`src/rtl/flappy_pkg.sv`:
```
// Shared types and helpers for the LED-matrix bird game controller.
package flappy_pkg;

    typedef enum logic [1:0] {
        IDLE = 2'd0,
        PLAY = 2'd1,
        HIT  = 2'd2,
        OVER = 2'd3
    } game_state_e;

    typedef logic [3:0] bcd_t;

    localparam bcd_t BCD_NINE = 4'd9;

    // Counter width for a modulo-n counter, never narrower than one bit.
    function automatic int cnt_width(input int n);
        return (n > 1) ? $clog2(n) : 1;
    endfunction

endpackage

```
`src/rtl/flappy_game_ctrl_bcd_counter.sv`:
```
// Multi-digit BCD up-counter with synchronous clear; saturates at all nines.
module bcd_counter
    import flappy_pkg::*;
#(
    parameter int DIGITS = 6
) (
    input  logic                clk,
    input  logic                reset,
    input  logic                clear,
    input  logic                inc,
    output logic [4*DIGITS-1:0] q
);

    logic [4*DIGITS-1:0] q_inc;
    logic                all_nines;

    // Ripple-carry BCD increment and all-nines detection.
    always_comb begin
        bcd_t digit;
        logic carry;
        q_inc     = q;
        carry     = 1'b1;
        all_nines = 1'b1;
        digit     = '0;
        for (int unsigned i = 0; i < DIGITS; i++) begin
            digit = q[4*i +: 4];
            if (digit != BCD_NINE) begin
                all_nines = 1'b0;
            end
            if (carry) begin
                if (digit == BCD_NINE) begin
                    q_inc[4*i +: 4] = '0;
                end else begin
                    q_inc[4*i +: 4] = digit + 4'd1;
                    carry           = 1'b0;
                end
            end
        end
    end

    // Score register: clear wins, increment is dropped once saturated.
    always_ff @(posedge clk or negedge reset) begin
        if (!reset) begin
            q <= '0;
        end else if (clear) begin
            q <= '0;
        end else if (inc && !all_nines) begin
            q <= q_inc;
        end
    end

endmodule

```
`src/rtl/flappy_game_ctrl.sv`:
```
// Game controller: FSM, bird fall/flap physics, collision, BCD score and speed level.
module flappy_game_ctrl
    import flappy_pkg::*;
#(
    parameter int ROWS       = 16,
    parameter int DIGITS     = 6,
    parameter int FALL_DIV   = 4,
    parameter int FLAP_ROWS  = 2,
    parameter int HIT_TICKS  = 8,
    parameter int LEVEL_STEP = 5,
    parameter int MAX_LEVEL  = 3
) (
    input  logic                             clk,
    input  logic                             reset,
    input  logic                             tick,
    input  logic                             flap,
    input  logic                             start,
    input  logic [ROWS-1:0]                  obstacle_col,
    input  logic                             pipe_pass,
    output logic [$clog2(ROWS)-1:0]          bird_row,
    output logic [ROWS-1:0]                  bird_onehot,
    output logic [1:0]                       state,
    output logic [4*DIGITS-1:0]              score_bcd,
    output logic [$clog2(MAX_LEVEL+1)-1:0]   level,
    output logic                             game_over
);

    localparam int RW = $clog2(ROWS);
    localparam int LW = $clog2(MAX_LEVEL + 1);
    localparam int FW = cnt_width(FALL_DIV);
    localparam int HW = cnt_width(HIT_TICKS);
    localparam int PW = cnt_width(LEVEL_STEP);

    localparam logic [RW-1:0] ROW_MID   = RW'(ROWS / 2);
    localparam logic [RW-1:0] ROW_FLOOR = RW'(ROWS - 1);

    game_state_e state_q, state_d;

    logic [FW-1:0]   fall_cnt, fall_cnt_d;
    logic [HW-1:0]   hit_cnt, hit_cnt_d;
    logic [PW-1:0]   pass_cnt, pass_cnt_d;
    logic            blank, blank_d;
    logic [RW-1:0]   bird_row_d;
    logic [ROWS-1:0] bird_onehot_d;
    logic [LW-1:0]   level_d;
    logic            game_over_d;
    logic            collision;
    logic            score_clr;
    logic            score_inc;

    assign collision = (state_q == PLAY) &&
                       (obstacle_col[bird_row] || (bird_row == ROW_FLOOR));

    assign state = state_q;

    // State register.
    always_ff @(posedge clk or negedge reset) begin
        if (!reset) begin
            state_q <= IDLE;
        end else begin
            state_q <= state_d;
        end
    end

    // Next-state logic.
    always_comb begin
        state_d = state_q;
        unique case (state_q)
            IDLE: if (start) state_d = PLAY;
            PLAY: if (collision) state_d = HIT;
            HIT:  if (tick && (hit_cnt == HW'(HIT_TICKS - 1))) state_d = OVER;
            OVER: if (start) state_d = IDLE;
            default: state_d = IDLE;
        endcase
    end

    // Next values for the registered outputs and internal counters.
    // A collision cycle freezes the bird and drops any pipe_pass seen alongside it.
    always_comb begin
        bird_row_d = bird_row;
        fall_cnt_d = fall_cnt;
        hit_cnt_d  = hit_cnt;
        pass_cnt_d = pass_cnt;
        level_d    = level;
        blank_d    = blank;
        score_clr  = 1'b0;
        score_inc  = 1'b0;
        unique case (state_q)
            IDLE: begin
                bird_row_d = ROW_MID;
                fall_cnt_d = '0;
                hit_cnt_d  = '0;
                blank_d    = 1'b0;
                if (start) begin
                    pass_cnt_d = '0;
                    level_d    = '0;
                    score_clr  = 1'b1;
                end
            end
            PLAY: begin
                if (!collision) begin
                    if (flap) begin
                        bird_row_d = (int'(bird_row) >= FLAP_ROWS) ?
                                     bird_row - RW'(FLAP_ROWS) : '0;
                        fall_cnt_d = '0;
                    end else if (tick) begin
                        if (fall_cnt == FW'(FALL_DIV - 1)) begin
                            fall_cnt_d = '0;
                            if (bird_row != ROW_FLOOR) begin
                                bird_row_d = bird_row + 1'b1;
                            end
                        end else begin
                            fall_cnt_d = fall_cnt + 1'b1;
                        end
                    end
                    if (pipe_pass) begin
                        score_inc = 1'b1;
                        if (pass_cnt == PW'(LEVEL_STEP - 1)) begin
                            pass_cnt_d = '0;
                            if (level != LW'(MAX_LEVEL)) begin
                                level_d = level + 1'b1;
                            end
                        end else begin
                            pass_cnt_d = pass_cnt + 1'b1;
                        end
                    end
                end
            end
            HIT: begin
                if (tick) begin
                    if (hit_cnt == HW'(HIT_TICKS - 1)) begin
                        hit_cnt_d = '0;
                        blank_d   = 1'b0;
                    end else begin
                        hit_cnt_d = hit_cnt + 1'b1;
                        blank_d   = ~blank;
                    end
                end
            end
            OVER: begin
                if (start) begin
                    bird_row_d = ROW_MID;
                    fall_cnt_d = '0;
                end
            end
            default: ;
        endcase
        bird_onehot_d = blank_d ? '0 : (ROWS'(1) << bird_row_d);
        game_over_d   = (state_d == OVER);
    end

    // Datapath and output registers.
    always_ff @(posedge clk or negedge reset) begin
        if (!reset) begin
            bird_row    <= ROW_MID;
            bird_onehot <= ROWS'(1) << ROW_MID;
            fall_cnt    <= '0;
            hit_cnt     <= '0;
            pass_cnt    <= '0;
            level       <= '0;
            blank       <= 1'b0;
            game_over   <= 1'b0;
        end else begin
            bird_row    <= bird_row_d;
            bird_onehot <= bird_onehot_d;
            fall_cnt    <= fall_cnt_d;
            hit_cnt     <= hit_cnt_d;
            pass_cnt    <= pass_cnt_d;
            level       <= level_d;
            blank       <= blank_d;
            game_over   <= game_over_d;
        end
    end

    bcd_counter #(
        .DIGITS(DIGITS)
    ) u_score (
        .clk   (clk),
        .reset (reset),
        .clear (score_clr),
        .inc   (score_inc),
        .q     (score_bcd)
    );

endmodule
```
`config.mk`:
```
export PLATFORM = asap7
export DESIGN_NAME = flappy_game_ctrl
export DESIGN_NICKNAME = d
export VERILOG_FILES = /design/src/rtl/flappy_pkg.sv /design/src/rtl/flappy_game_ctrl_bcd_counter.sv /design/src/rtl/flappy_game_ctrl.sv
export SDC_FILE = /design/constraint.sdc
export NUM_CORES = 1
export LEC_CHECK = 0
export CORE_UTILIZATION = 55
export CORNER = BC
export DETAILED_ROUTE_END_ITERATION = 10
export DONT_BUFFER_PORTS = 1
export PLACE_DENSITY = 0.74
export SLEW_MARGIN = 20
export SYNTH_ARGS = -nofsm -noshare
export SYNTH_HDL_FRONTEND = slang
export SYNTH_HIERARCHICAL = 1
export SYNTH_MINIMUM_KEEP_SIZE = 0
export SYNTH_SLANG_ARGS = --single-unit
```
`constraint.sdc`:
```
# times in ps, capacitances in fF
create_clock -name clk -period 756 [get_ports clk]
set_input_delay 0 -clock clk [delete_from_list [all_inputs] [get_ports clk]]
set_output_delay 0 -clock clk [all_outputs]
set_load 1 [all_outputs]
```
==> flow_summary.toml, run 1 <==
[outcome]
status = "finished clean"

[power_and_ir_drop]
p_int_w = 0.0001961
pwr-share-seq = 0.341
p_switching_w = 0.0001650
leakagePower_nw = 29.40
sw_frac_of_total = 0.4568
comb_power_share = 0.455
power.density_mw_per_mm2 = 5972
p_clk_frac = 0.203
ir_drop_mv = 1.707

[sta]
worst_pin_slew_ps = 195.5
skew_ps = 4.249
min_period_ps = 392.5
max-slew-margin-rel = 0.3890
setup_tns_ps = 0
setup_violations = 0
fmax_mhz = 2548
drv_slew = 0
fin_crit_sh = 0.5192
hold_viol = 0
rsz0062_at_grt = "no"

[synthesis]
seq_area_frac_synth = 0.3993
synth_cell_types = 38
synth_area_leaders = "DFFASRHQNx1, AND2x2, INVx1"
synth_top_area_frac = 0.3993
synth_top_cell_by_area = "DFFASRHQNx1"
synth_cells = 410
ys_warn_count = 33
synthArstFlopShare = 1.000
netlist_area_um2 = 55.07
ys.flop_type = "DFFASRHQNx1"
synth_most_common_cell = "DFFASRHQNx1"
syn_avg_cell_area_um2 = 0.1343
synth-seq-cells = 58
synth_common_cells = "DFFASRHQNx1, INVx1, AND2x2"

[placed_design]
hpwl_um = 756.2
dpl_cell_area_um2 = 57.87
gp_congestion = 0.5502
dp.cells = 518
port_buffers = 0

[drt]
num_vias = 3947
drt_iter0_markers = 121
antenna_left = 0
wl_per_cell_um = 1.866
firstDrtPassIters = 4
drt_wl_total_um = 1028
drc = 0
via_per_inst = 7.163

[clock_network]
postCtsSetupBuffers = 0
clock_path_buffers = 2
clockRootBuffer = "BUFx2"
clock-sinks = 58
clk_pin_slew_ps = 23
cts_buffers = 9
cts_tree = "built"
cts-htree-levels = 3
clock_latency_ps = 45

[floorplan]
die_x_um = 12.01
start_util = 0.5702
die_h_um = 12.01
pin_count = 71
dieArea_um2 = 144.1
rows = 36
core_area_um2 = 96.58

[run]
cap_viol_max_count = 0

[finish]
stdcell_count = 551
fillers = 522
area_delta_synth_final_pct = 9.796
diodes = 0
final_area_um2 = 60.46
layout-drive-gt1-share = 0.2839
nets = 497

[worst_setup_path]
crit_required_ps = 787
worst-path-max-fanout = 11
critPathMaxStageDelay_ps = 72
crit_arrival_ps = 423
path_delay_family = "simple AND/OR/NAND/NOR gates"
critPathKind = "flop to flop"
critPathSlowestCell = "DFFASRHQNx1"
path_cells = "INVx2, AO21x1, OA221x2, AOI221x1, AND2x2, INVx1, OR5x1, OR4x1, AO21x1, NAND2x1, AND4x1"
worstSetupStartpointType = "flop"
end_kind = "flop"
crit_top_cell = "AO21x1"
crit_buf_inv = 2

[hold_path]
hold_class = "primary input to async pin"

[grt]
grt_pass1_vias = 3627
grt_pass1_wl_um = 1717
grtUsageTotal = 0.08808
grt_max_degree = 59
grt-ovfl-total = 0
==> cells by family (layout without fill, tap and decap cells) <==
family          Yosys count  count (layout)  synth area share
xor+xnor                  7               7           0.02039
compound gates           86              86            0.1877
other cells               2              58          0.001589
flops                    58              58            0.3993
buf+inv                  90             103           0.09240
simple gates            167             167            0.2986
==> cell usage in the layout (no fill, tap or decap), drive strengths merged <==
cell / instances
AND2: 46
AND3: 24
AND4: 14
AND5: 6
AO21: 22
AO211: 2
AO22: 3
AO32: 3
AOI21: 12
AOI211: 8
AOI221: 3
BUF: 29
DFFASRHQN: 58
INV: 74
NAND2: 11
NAND3: 1
NOR2: 15
NOR3: 5
OA21: 14
OA211: 10
OA221: 1
OAI21: 7
OAI22: 1
OR2: 6
OR3: 13
OR4: 20
OR5: 6
TIEHI: 58
XNOR2: 7
==> final cells by class <==
cell class / instances / area (µm²) / share of cell area
tap: 72 / 2.100 / 0.03472
clock buffer: 11 / 0.9623 / 0.01592
tie: 58 / 2.537 / 0.04196
inverter: 70 / 3.339 / 0.05522
timing repair buffer: 18 / 1.312 / 0.02170
clock inverter: 4 / 0.3208 / 0.005305
sequential: 58 / 21.99 / 0.3636
multi-input combinational: 260 / 27.91 / 0.4615
==> through the flow <==
stage / utilization / power (W) / hold slack, ps / worst slack, ps
floorplan: - / 0.0002773 / -25.79 / 405.5
global placement: 0.5992 / 0.0002813 / -14.92 / 372.3
detailed placement: 0.5992 / 0.0002835 / -15.11 / 369.5
CTS: 0.6261 / 0.0003625 / 0.6402 / 364.5
global route: 0.6261 / 0.0003758 / 1.677 / 347.4
finish: 0.6261 / 0.0003611 / 0.6875 / 363.5
==> power by group through the flow <==
stage	logic, W	registers (W)	clock network [W]
global route	0.000172	0.000125	0.0000783
CTS	0.000165	0.000123	0.0000744
global placement	0.000156	0.000126	0
floorplan	0.000162	0.000115	0
detailed placement	0.000158	0.000126	0
finish	0.000164	0.000123	0.0000735
==> worst paths after layout <==
path,startpoint,endpoint,slack (ps),cells past startpoint
setup / recovery,bird_row[0],u_score/q[13],363,11
hold / removal,reset,hit_cnt[2],0.7,2
setup reg to reg,bird_row[0],u_score/q[13],363,11
hold reg to reg,u_score/q[7],u_score/q[7],47,1
max in group asynchronous,reset,bird_onehot[8],678,2
min in group clk,obstacle_col[7],bird_row[0],2,5
==> state kept, by name, indices dropped and copies added (netlist names) <==
| signal | cells |
|---|---|
| u_score/q | 24 |
| bird_onehot | 16 |
| bird_row | 4 |
| hit_cnt | 3 |
| pass_cnt | 3 |
| fall_cnt | 2 |
| level | 2 |
| state | 2 |
| blank | 1 |
| game_over | 1 |
==> metal layers <==
metal | track usage | wire length [µm] | vias up
M1 | - | - | 1483
M2 | 0.1824 | 356 | 2153
M3 | 0.1890 | 531 | 264
M4 | 0.03421 | 109 | 47
M5 | 0.02385 | 31 | 0
M6 | 0 | 0 | 0
M7 | 0 | 0 | -
==> repair_timing <==
item	in CTS	in global routing
resized for setup	0	0
hold buffers	18	0
endpoints found under the hold margin	77	0
No activity file was read; power rests on OpenSTA's default activity.
==> run 2, diff against run 1 <==
--- a/config.mk
+++ b/config.mk
@@ -9,7 +9,7 @@
 export CORNER = BC
 export DETAILED_ROUTE_END_ITERATION = 10
 export DONT_BUFFER_PORTS = 1
-export PLACE_DENSITY = 0.74
+export PLACE_DENSITY = 0.77
 export SLEW_MARGIN = 20
 export SYNTH_ARGS = -nofsm -noshare
 export SYNTH_HDL_FRONTEND = slang
==> constraint.sdc (replaced) <==
# times in ps, capacitances in fF
create_clock -name clk -period 315 [get_ports clk]
set_input_delay 0 -clock clk [delete_from_list [all_inputs] [get_ports clk]]
set_output_delay 0 -clock clk [all_outputs]
set_load 1 [all_outputs]
==> run 2 against run 1 <==
  * Clock skew decreased by 0.16 ps
  * Register-to-register slack got worse by 350 ps
  * Hold slack improved by 1.4 ps
  * Clock power increased to 2.9 times the previous value
  * Cell count increased by 2.2%
  * Critical path depth increased by 1
  * Maximum frequency increased by 29%
  * Combinational power increased to 2.6 times the previous value
  * First-iteration DRC count decreased by 17%
  * Core utilization increased by 1.4 points
  * Sequential power increased by 130%
  * Critical endpoint unchanged
==> flow_summary.toml, run 2 (synthesized netlist as in run 1, its figures left out) <==
[drt]
via_per_inst = 7.071
drt_iter0_markers = 100
num_vias = 3981
wl_per_cell_um = 1.826
drc = 0
firstDrtPassIters = 4
antenna_left = 0
drt_wl_total_um = 1028

[finish]
area_delta_synth_final_pct = 12.26
nets = 508
registers.top_by_ff_count = "u_score/q"
largest_reg_flops = 24
fillers = 517
reg_top3 = "u_score/q: 24 flops, bird_onehot: 16 flops, bird_row: 4 flops"
final_area_um2 = 61.82
diodes = 0
layout-drive-gt1-share = 0.3055
final_cell_mix = "DFFASRHQNx1, TIEHIx1, INVx1"

[sta]
holdWs_ps = 2.106
rsz0062_at_grt = "no"
max-slew-margin-rel = 0.3741
setup_violations = 0
hold_viol = 0
fin_crit_sh = 0.9685
worst_pin_slew_ps = 200.3
drv_slew = 0
skew_ps = 4.090
setup_tns_ps = 0
fmax_mhz = 3278
min_period_ps = 305.1

[power_and_ir_drop]
power.density_mw_per_mm2 = 14840
ir_drop_mv = 4.749
sw_frac_of_total = 0.4368
leakagePower_nw = 31.00
p_switching_w = 0.0004007
p_clk_frac = 0.230
pwr-share-seq = 0.312
p_int_w = 0.0005167
comb_power_share = 0.458

[grt]
grtUsageTotal = 0.08591
grt_pass1_vias = 3671
grt_pass1_wl_um = 1672
grt-ovfl-total = 0
grt_max_degree = 59

[clock_network]
clock_path_buffers = 2
clock_latency_ps = 45
clockRootBuffer = "BUFx2"
cts_buffers = 9
clock-sinks = 58
clk_pin_slew_ps = 24
cts_tree = "built"
cts-htree-levels = 3

[worst_setup_path]
critPathSlowestCell = "DFFASRHQNx1"
path_delay_family = "simple AND/OR/NAND/NOR gates"
crit_required_ps = 346
crit_arrival_ps = 336
worstSetupStartpointType = "flop"
critPathKind = "flop to flop"
crit_buf_inv = 3
worst-path-max-fanout = 11
crit_top_cell = "INVx3"
path_cells = "BUFx4f, INVx3, AO21x1, OA221x2, AOI221x1, AND2x2, INVx3, OR5x1, OR4x1, AO21x2, NAND2x1, AND4x1"
end_kind = "flop"
timing.rr.start = "bird_row[0]"
setup.worst_path.start = "bird_row[0]"
critPathMaxStageDelay_ps = 44

[floorplan]
start_util = 0.5702
core_area_um2 = 96.58
rows = 36
dieArea_um2 = 144.1
die_x_um = 12.01
pin_count = 71
die_h_um = 12.01

[run]
cap_viol_max_count = 0

[placed_design]
port_buffers = 0
hpwl_um = 769.2
dpl_cell_area_um2 = 58.79
gp_congestion = 0.5377

[hold_path]
hp-start = "obstacle_col[7]"
hold_class = "primary input to flop"

[outcome]
status = "finished clean"
[run 2: tightest hold or removal path, stage by stage]
cell and delay [ps]:
AOI21x1 7, AOI211x1 19, AND3x1 14, AOI211x1 13, INVx2 8
[run 2: stage by stage]
stage	std cells	setup slack [ps]	utilization	power [W]
floorplan	466	-14.65	-	0.0006677
global placement	528	14.35	0.6087	0.0006889
detailed placement	528	11.28	0.6087	0.0006952
CTS	562	5.194	0.6389	0.0009184
global route	563	0.9536	0.6401	0.0009496
finish	563	9.928	0.6401	0.0009174
[run 2: layout make-up]
type,count,area (µm²),area share
Timing Repair Buffer,29,2.289,0.03703
Clock buffer,13,1.371,0.02217
Tie cell,58,2.537,0.04104
Tap cell,72,2.100,0.03396
Multi-Input combinational cell,260,27.92,0.4517
Sequential cell,58,21.99,0.3557
Clock inverter,3,0.2333,0.003774
Inverter,70,3.383,0.05472
[run 2: power groups by stage]
stage | logic [W] | registers [W] | clock network, W
6_report | 0.000420 | 0.000286 | 0.000211
4_1_cts | 0.000420 | 0.000286 | 0.000212
2_1_floorplan | 0.000392 | 0.000276 | 0
3_5_place_dp | 0.000404 | 0.000292 | 0
3_3_place_gp | 0.000398 | 0.000291 | 0
5_1_grt | 0.000440 | 0.000289 | 0.000220
[run 2: metal layers]
metal | part of all wire | track usage | wire [µm] | up-vias
M5 | 0.026 | 0.01992 | 27 | 0
M6 | 0 | 0 | 0 | 0
M7 | 0 | 0 | 0 | -
M2 | 0.35 | 0.1757 | 356 | 2204
M1 | - | - | - | 1506
M3 | 0.52 | 0.1836 | 536 | 232
M4 | 0.11 | 0.03991 | 108 | 39
[run 2: repair_timing]
item	4_1_cts	5_1_grt
endpoints found under the hold margin	77	1
hold buffers	18	1
resized for setup	0	2
setup buffers	0	0
endpoints found under the setup margin	0	2
[run 2: worst paths after layout]
kind	to	slack [ps]	depth (start not counted)
setup reg to reg	u_score/q[13]	10	12
setup / recovery	u_score/q[13]	10	12
hold reg to reg	u_score/q[7]	48	1
min in group asynchronous	hit_cnt[1]	8	3
hold / removal	bird_row[0]	2	5
max in group asynchronous	bird_row[3]	222	3
==> run 3, diff against run 2 <==
--- a/config.mk
+++ b/config.mk
@@ -5,11 +5,12 @@
 export SDC_FILE = /design/constraint.sdc
 export NUM_CORES = 1
 export LEC_CHECK = 0
-export CORE_UTILIZATION = 55
+export CORE_ASPECT_RATIO = 0.5
+export CORE_UTILIZATION = 57
 export CORNER = BC
 export DETAILED_ROUTE_END_ITERATION = 10
 export DONT_BUFFER_PORTS = 1
-export PLACE_DENSITY = 0.77
+export PLACE_DENSITY = 0.79
 export SLEW_MARGIN = 20
 export SYNTH_ARGS = -nofsm -noshare
 export SYNTH_HDL_FRONTEND = slang
==> run 3 against run 2 <==
  * Power increased by 4.1%
  * Maximum frequency decreased by 1.7%
  * Setup slack got worse by 5.2 ps
  * Register-to-register slack got worse by 5 ps
  * Via count decreased by 0.88%
  * Critical path depth unchanged
  * The run now ends with hold timing unresolved
  * Sequential power about the same
==> flow_summary.toml, run 3 (synthesized netlist as in run 1, its figures left out) <==
[sta]
setup_violations = 0
worst_pin_slew_ps = 209.0
fmax_mhz = 3223
fin_crit_sh = 0.9851
drv_slew = 0
skew_ps = 3.285
min_period_ps = 310.3
rsz0062_at_grt = "yes"
hold_viol = 2
max-slew-margin-rel = 0.3469
setup_tns_ps = 0
holdWs_ps = -1.807

[clock_network]
cts_tree = "built"
clockRootBuffer = "BUFx4"
clock_path_buffers = 2
clock-sinks = 58
cts-htree-levels = 3
cts_buffers = 9
clock_latency_ps = 46
clk_pin_slew_ps = 16

[finish]
diodes = 0
registers.top_by_ff_count = "u_score/q"
stdcell_count = 543
area_delta_synth_final_pct = 11.94
layout-drive-gt1-share = 0.3083
regArea_um2 = 21.99
fillers = 492
largest_reg_flops = 24
nets = 510
final_cell_mix = "DFFASRHQNx1, TIEHIx1, INVx1"
reg_top3 = "u_score/q: 24 flops, bird_onehot: 16 flops, bird_row: 4 flops"
multi_input_area_um2 = 27.92

[drt]
via_per_inst = 7.267
antenna_left = 0
firstDrtPassIters = 4
drt_wl_total_um = 997
drt_iter0_markers = 91
num_vias = 3946
wl_per_cell_um = 1.836
drc = 0

[floorplan]
die_h_um = 8.950
pin_count = 71
dieArea_um2 = 142.3
core_area_um2 = 93.31
start_util = 0.5902
die_x_um = 15.90
rows = 25

[power_and_ir_drop]
ir_drop_mv = 3.902
power.density_mw_per_mm2 = 15490
leakagePower_nw = 31.71
pwr-share-seq = 0.299
p_clk_frac = 0.256
p_switching_w = 0.0004021
sw_frac_of_total = 0.4210
p_int_w = 0.0005528
comb_power_share = 0.445

[worst_setup_path]
worst-path-max-fanout = 4
critPathMaxStageDelay_ps = 53
worstSetupStartpointType = "flop"
critPathSlowestCell = "DFFASRHQNx1"
setup.worst_path.start = "bird_row[0]"
crit_arrival_ps = 342
end_kind = "flop"
critPathCapture = "u_score/q[13]"
path_cells = "BUFx3, AND2x4, AO21x1, OA221x2, AOI221x1, AND2x2, INVx3, OR5x1, OR4x1, AO21x2, NAND2x1, AND4x1"
r2r_end = "u_score/q[13]"
critPathKind = "flop to flop"
crit_required_ps = 347
timing.rr.start = "bird_row[0]"
reg2reg_slack_ps = 5
reg2reg_depth = 12

[placed_design]
hpwl_um = 727.4
dp.cells = 506
gp_congestion = 0.5400
port_buffers = 0

[outcome]
status = "complete, but fails checks"
violations = "hold timing"

[grt]
grt-ovfl-total = 0
grt_pass1_wl_um = 1666
grtUsageTotal = 0.09142
grt_max_degree = 59
grt_pass1_vias = 3656

[run]
cap_viol_max_count = 0

[hold_path]
hold_class = "primary input to async pin"
==> run 3: how the worst min path moves through the flow <==
| stage | start | slack [ps] | cells after the start | end |
|---|---|---|---|---|
| 2_1_floorplan | reset | -26 | 0 | bird_onehot[8] |
| 4_1_cts | flap | 1 | 5 | bird_row[2] |
| 3_3_place_gp | reset | -16 | 0 | hit_cnt[1] |
| 3_5_place_dp | reset | -16 | 0 | hit_cnt[0] |
| 6_report | reset | -2 | 2 | hit_cnt[0] |
| 5_1_grt | flap | 3 | 5 | bird_row[3] |
==> run 3: worst max-delay path: cells and delay by family (launching register included) <==
| kind | cells | cell delay [ps] |
|---|---|---|
| AO/OA/AOI/OAI | 4 | 83 |
| buffers and inverters | 2 | 27 |
| flip-flops | 1 | 53 |
| AND/OR/NAND/NOR | 6 | 130 |
==> run 3: metrics by stage <==
stage | setup slack, ps | instance area, µm² | hold WS, ps | total power (W) | utilization
finish | 4.701 | 61.64 | -1.807 | 0.0009549 | 0.6606
global route | -1.804 | 61.64 | 2.997 | 0.0009890 | 0.6606
CTS | 0.9259 | 61.29 | 1.148 | 0.0009556 | 0.6569
detailed placement | 4.463 | 58.15 | -15.64 | 0.0006985 | 0.6231
global placement | 7.574 | 58.15 | -15.55 | 0.0006949 | 0.6231
floorplan | -14.65 | 57.63 | -25.79 | 0.0006677 | -
==> run 3: power groups by stage <==
stage	registers [W]	logic, W	clock network, W
2_1_floorplan	0.000276	0.000392	0
3_3_place_gp	0.000289	0.000405	0
3_5_place_dp	0.000289	0.000409	0
4_1_cts	0.000285	0.000424	0.000246
5_1_grt	0.000288	0.000446	0.000254
6_report	0.000285	0.000425	0.000245
==> run 3: what timing repair did <==
| item | CTS | global route |
|---|---|---|
| gates resized for setup | 0 | 0 |
| setup buffers | 0 | 4 |
| hold endpoints to repair | 77 | 0 |
| hold buffers | 17 | 0 |
| endpoints found under the setup margin | 0 | 2 |
==> run 3: metal layers <==
layer	share of wire	wire length [µm]	global-route usage
M7	0	0	0
M6	0	0	0
M5	0.039	39	0.02681
M4	0.12	121	0.04496
M3	0.47	466	0.1731
M2	0.37	370	0.2042
==> run 3: area by class of cell <==
type                    count  share of cell area
clock buffers              13             0.02720
tie cells                  58             0.04115
well taps                  50             0.02365
inverters                  70             0.05464
clock inverters             3            0.003784
flip-flops and latches     58              0.3567
repair buffers             31             0.03997
multi-input cells         260              0.4529
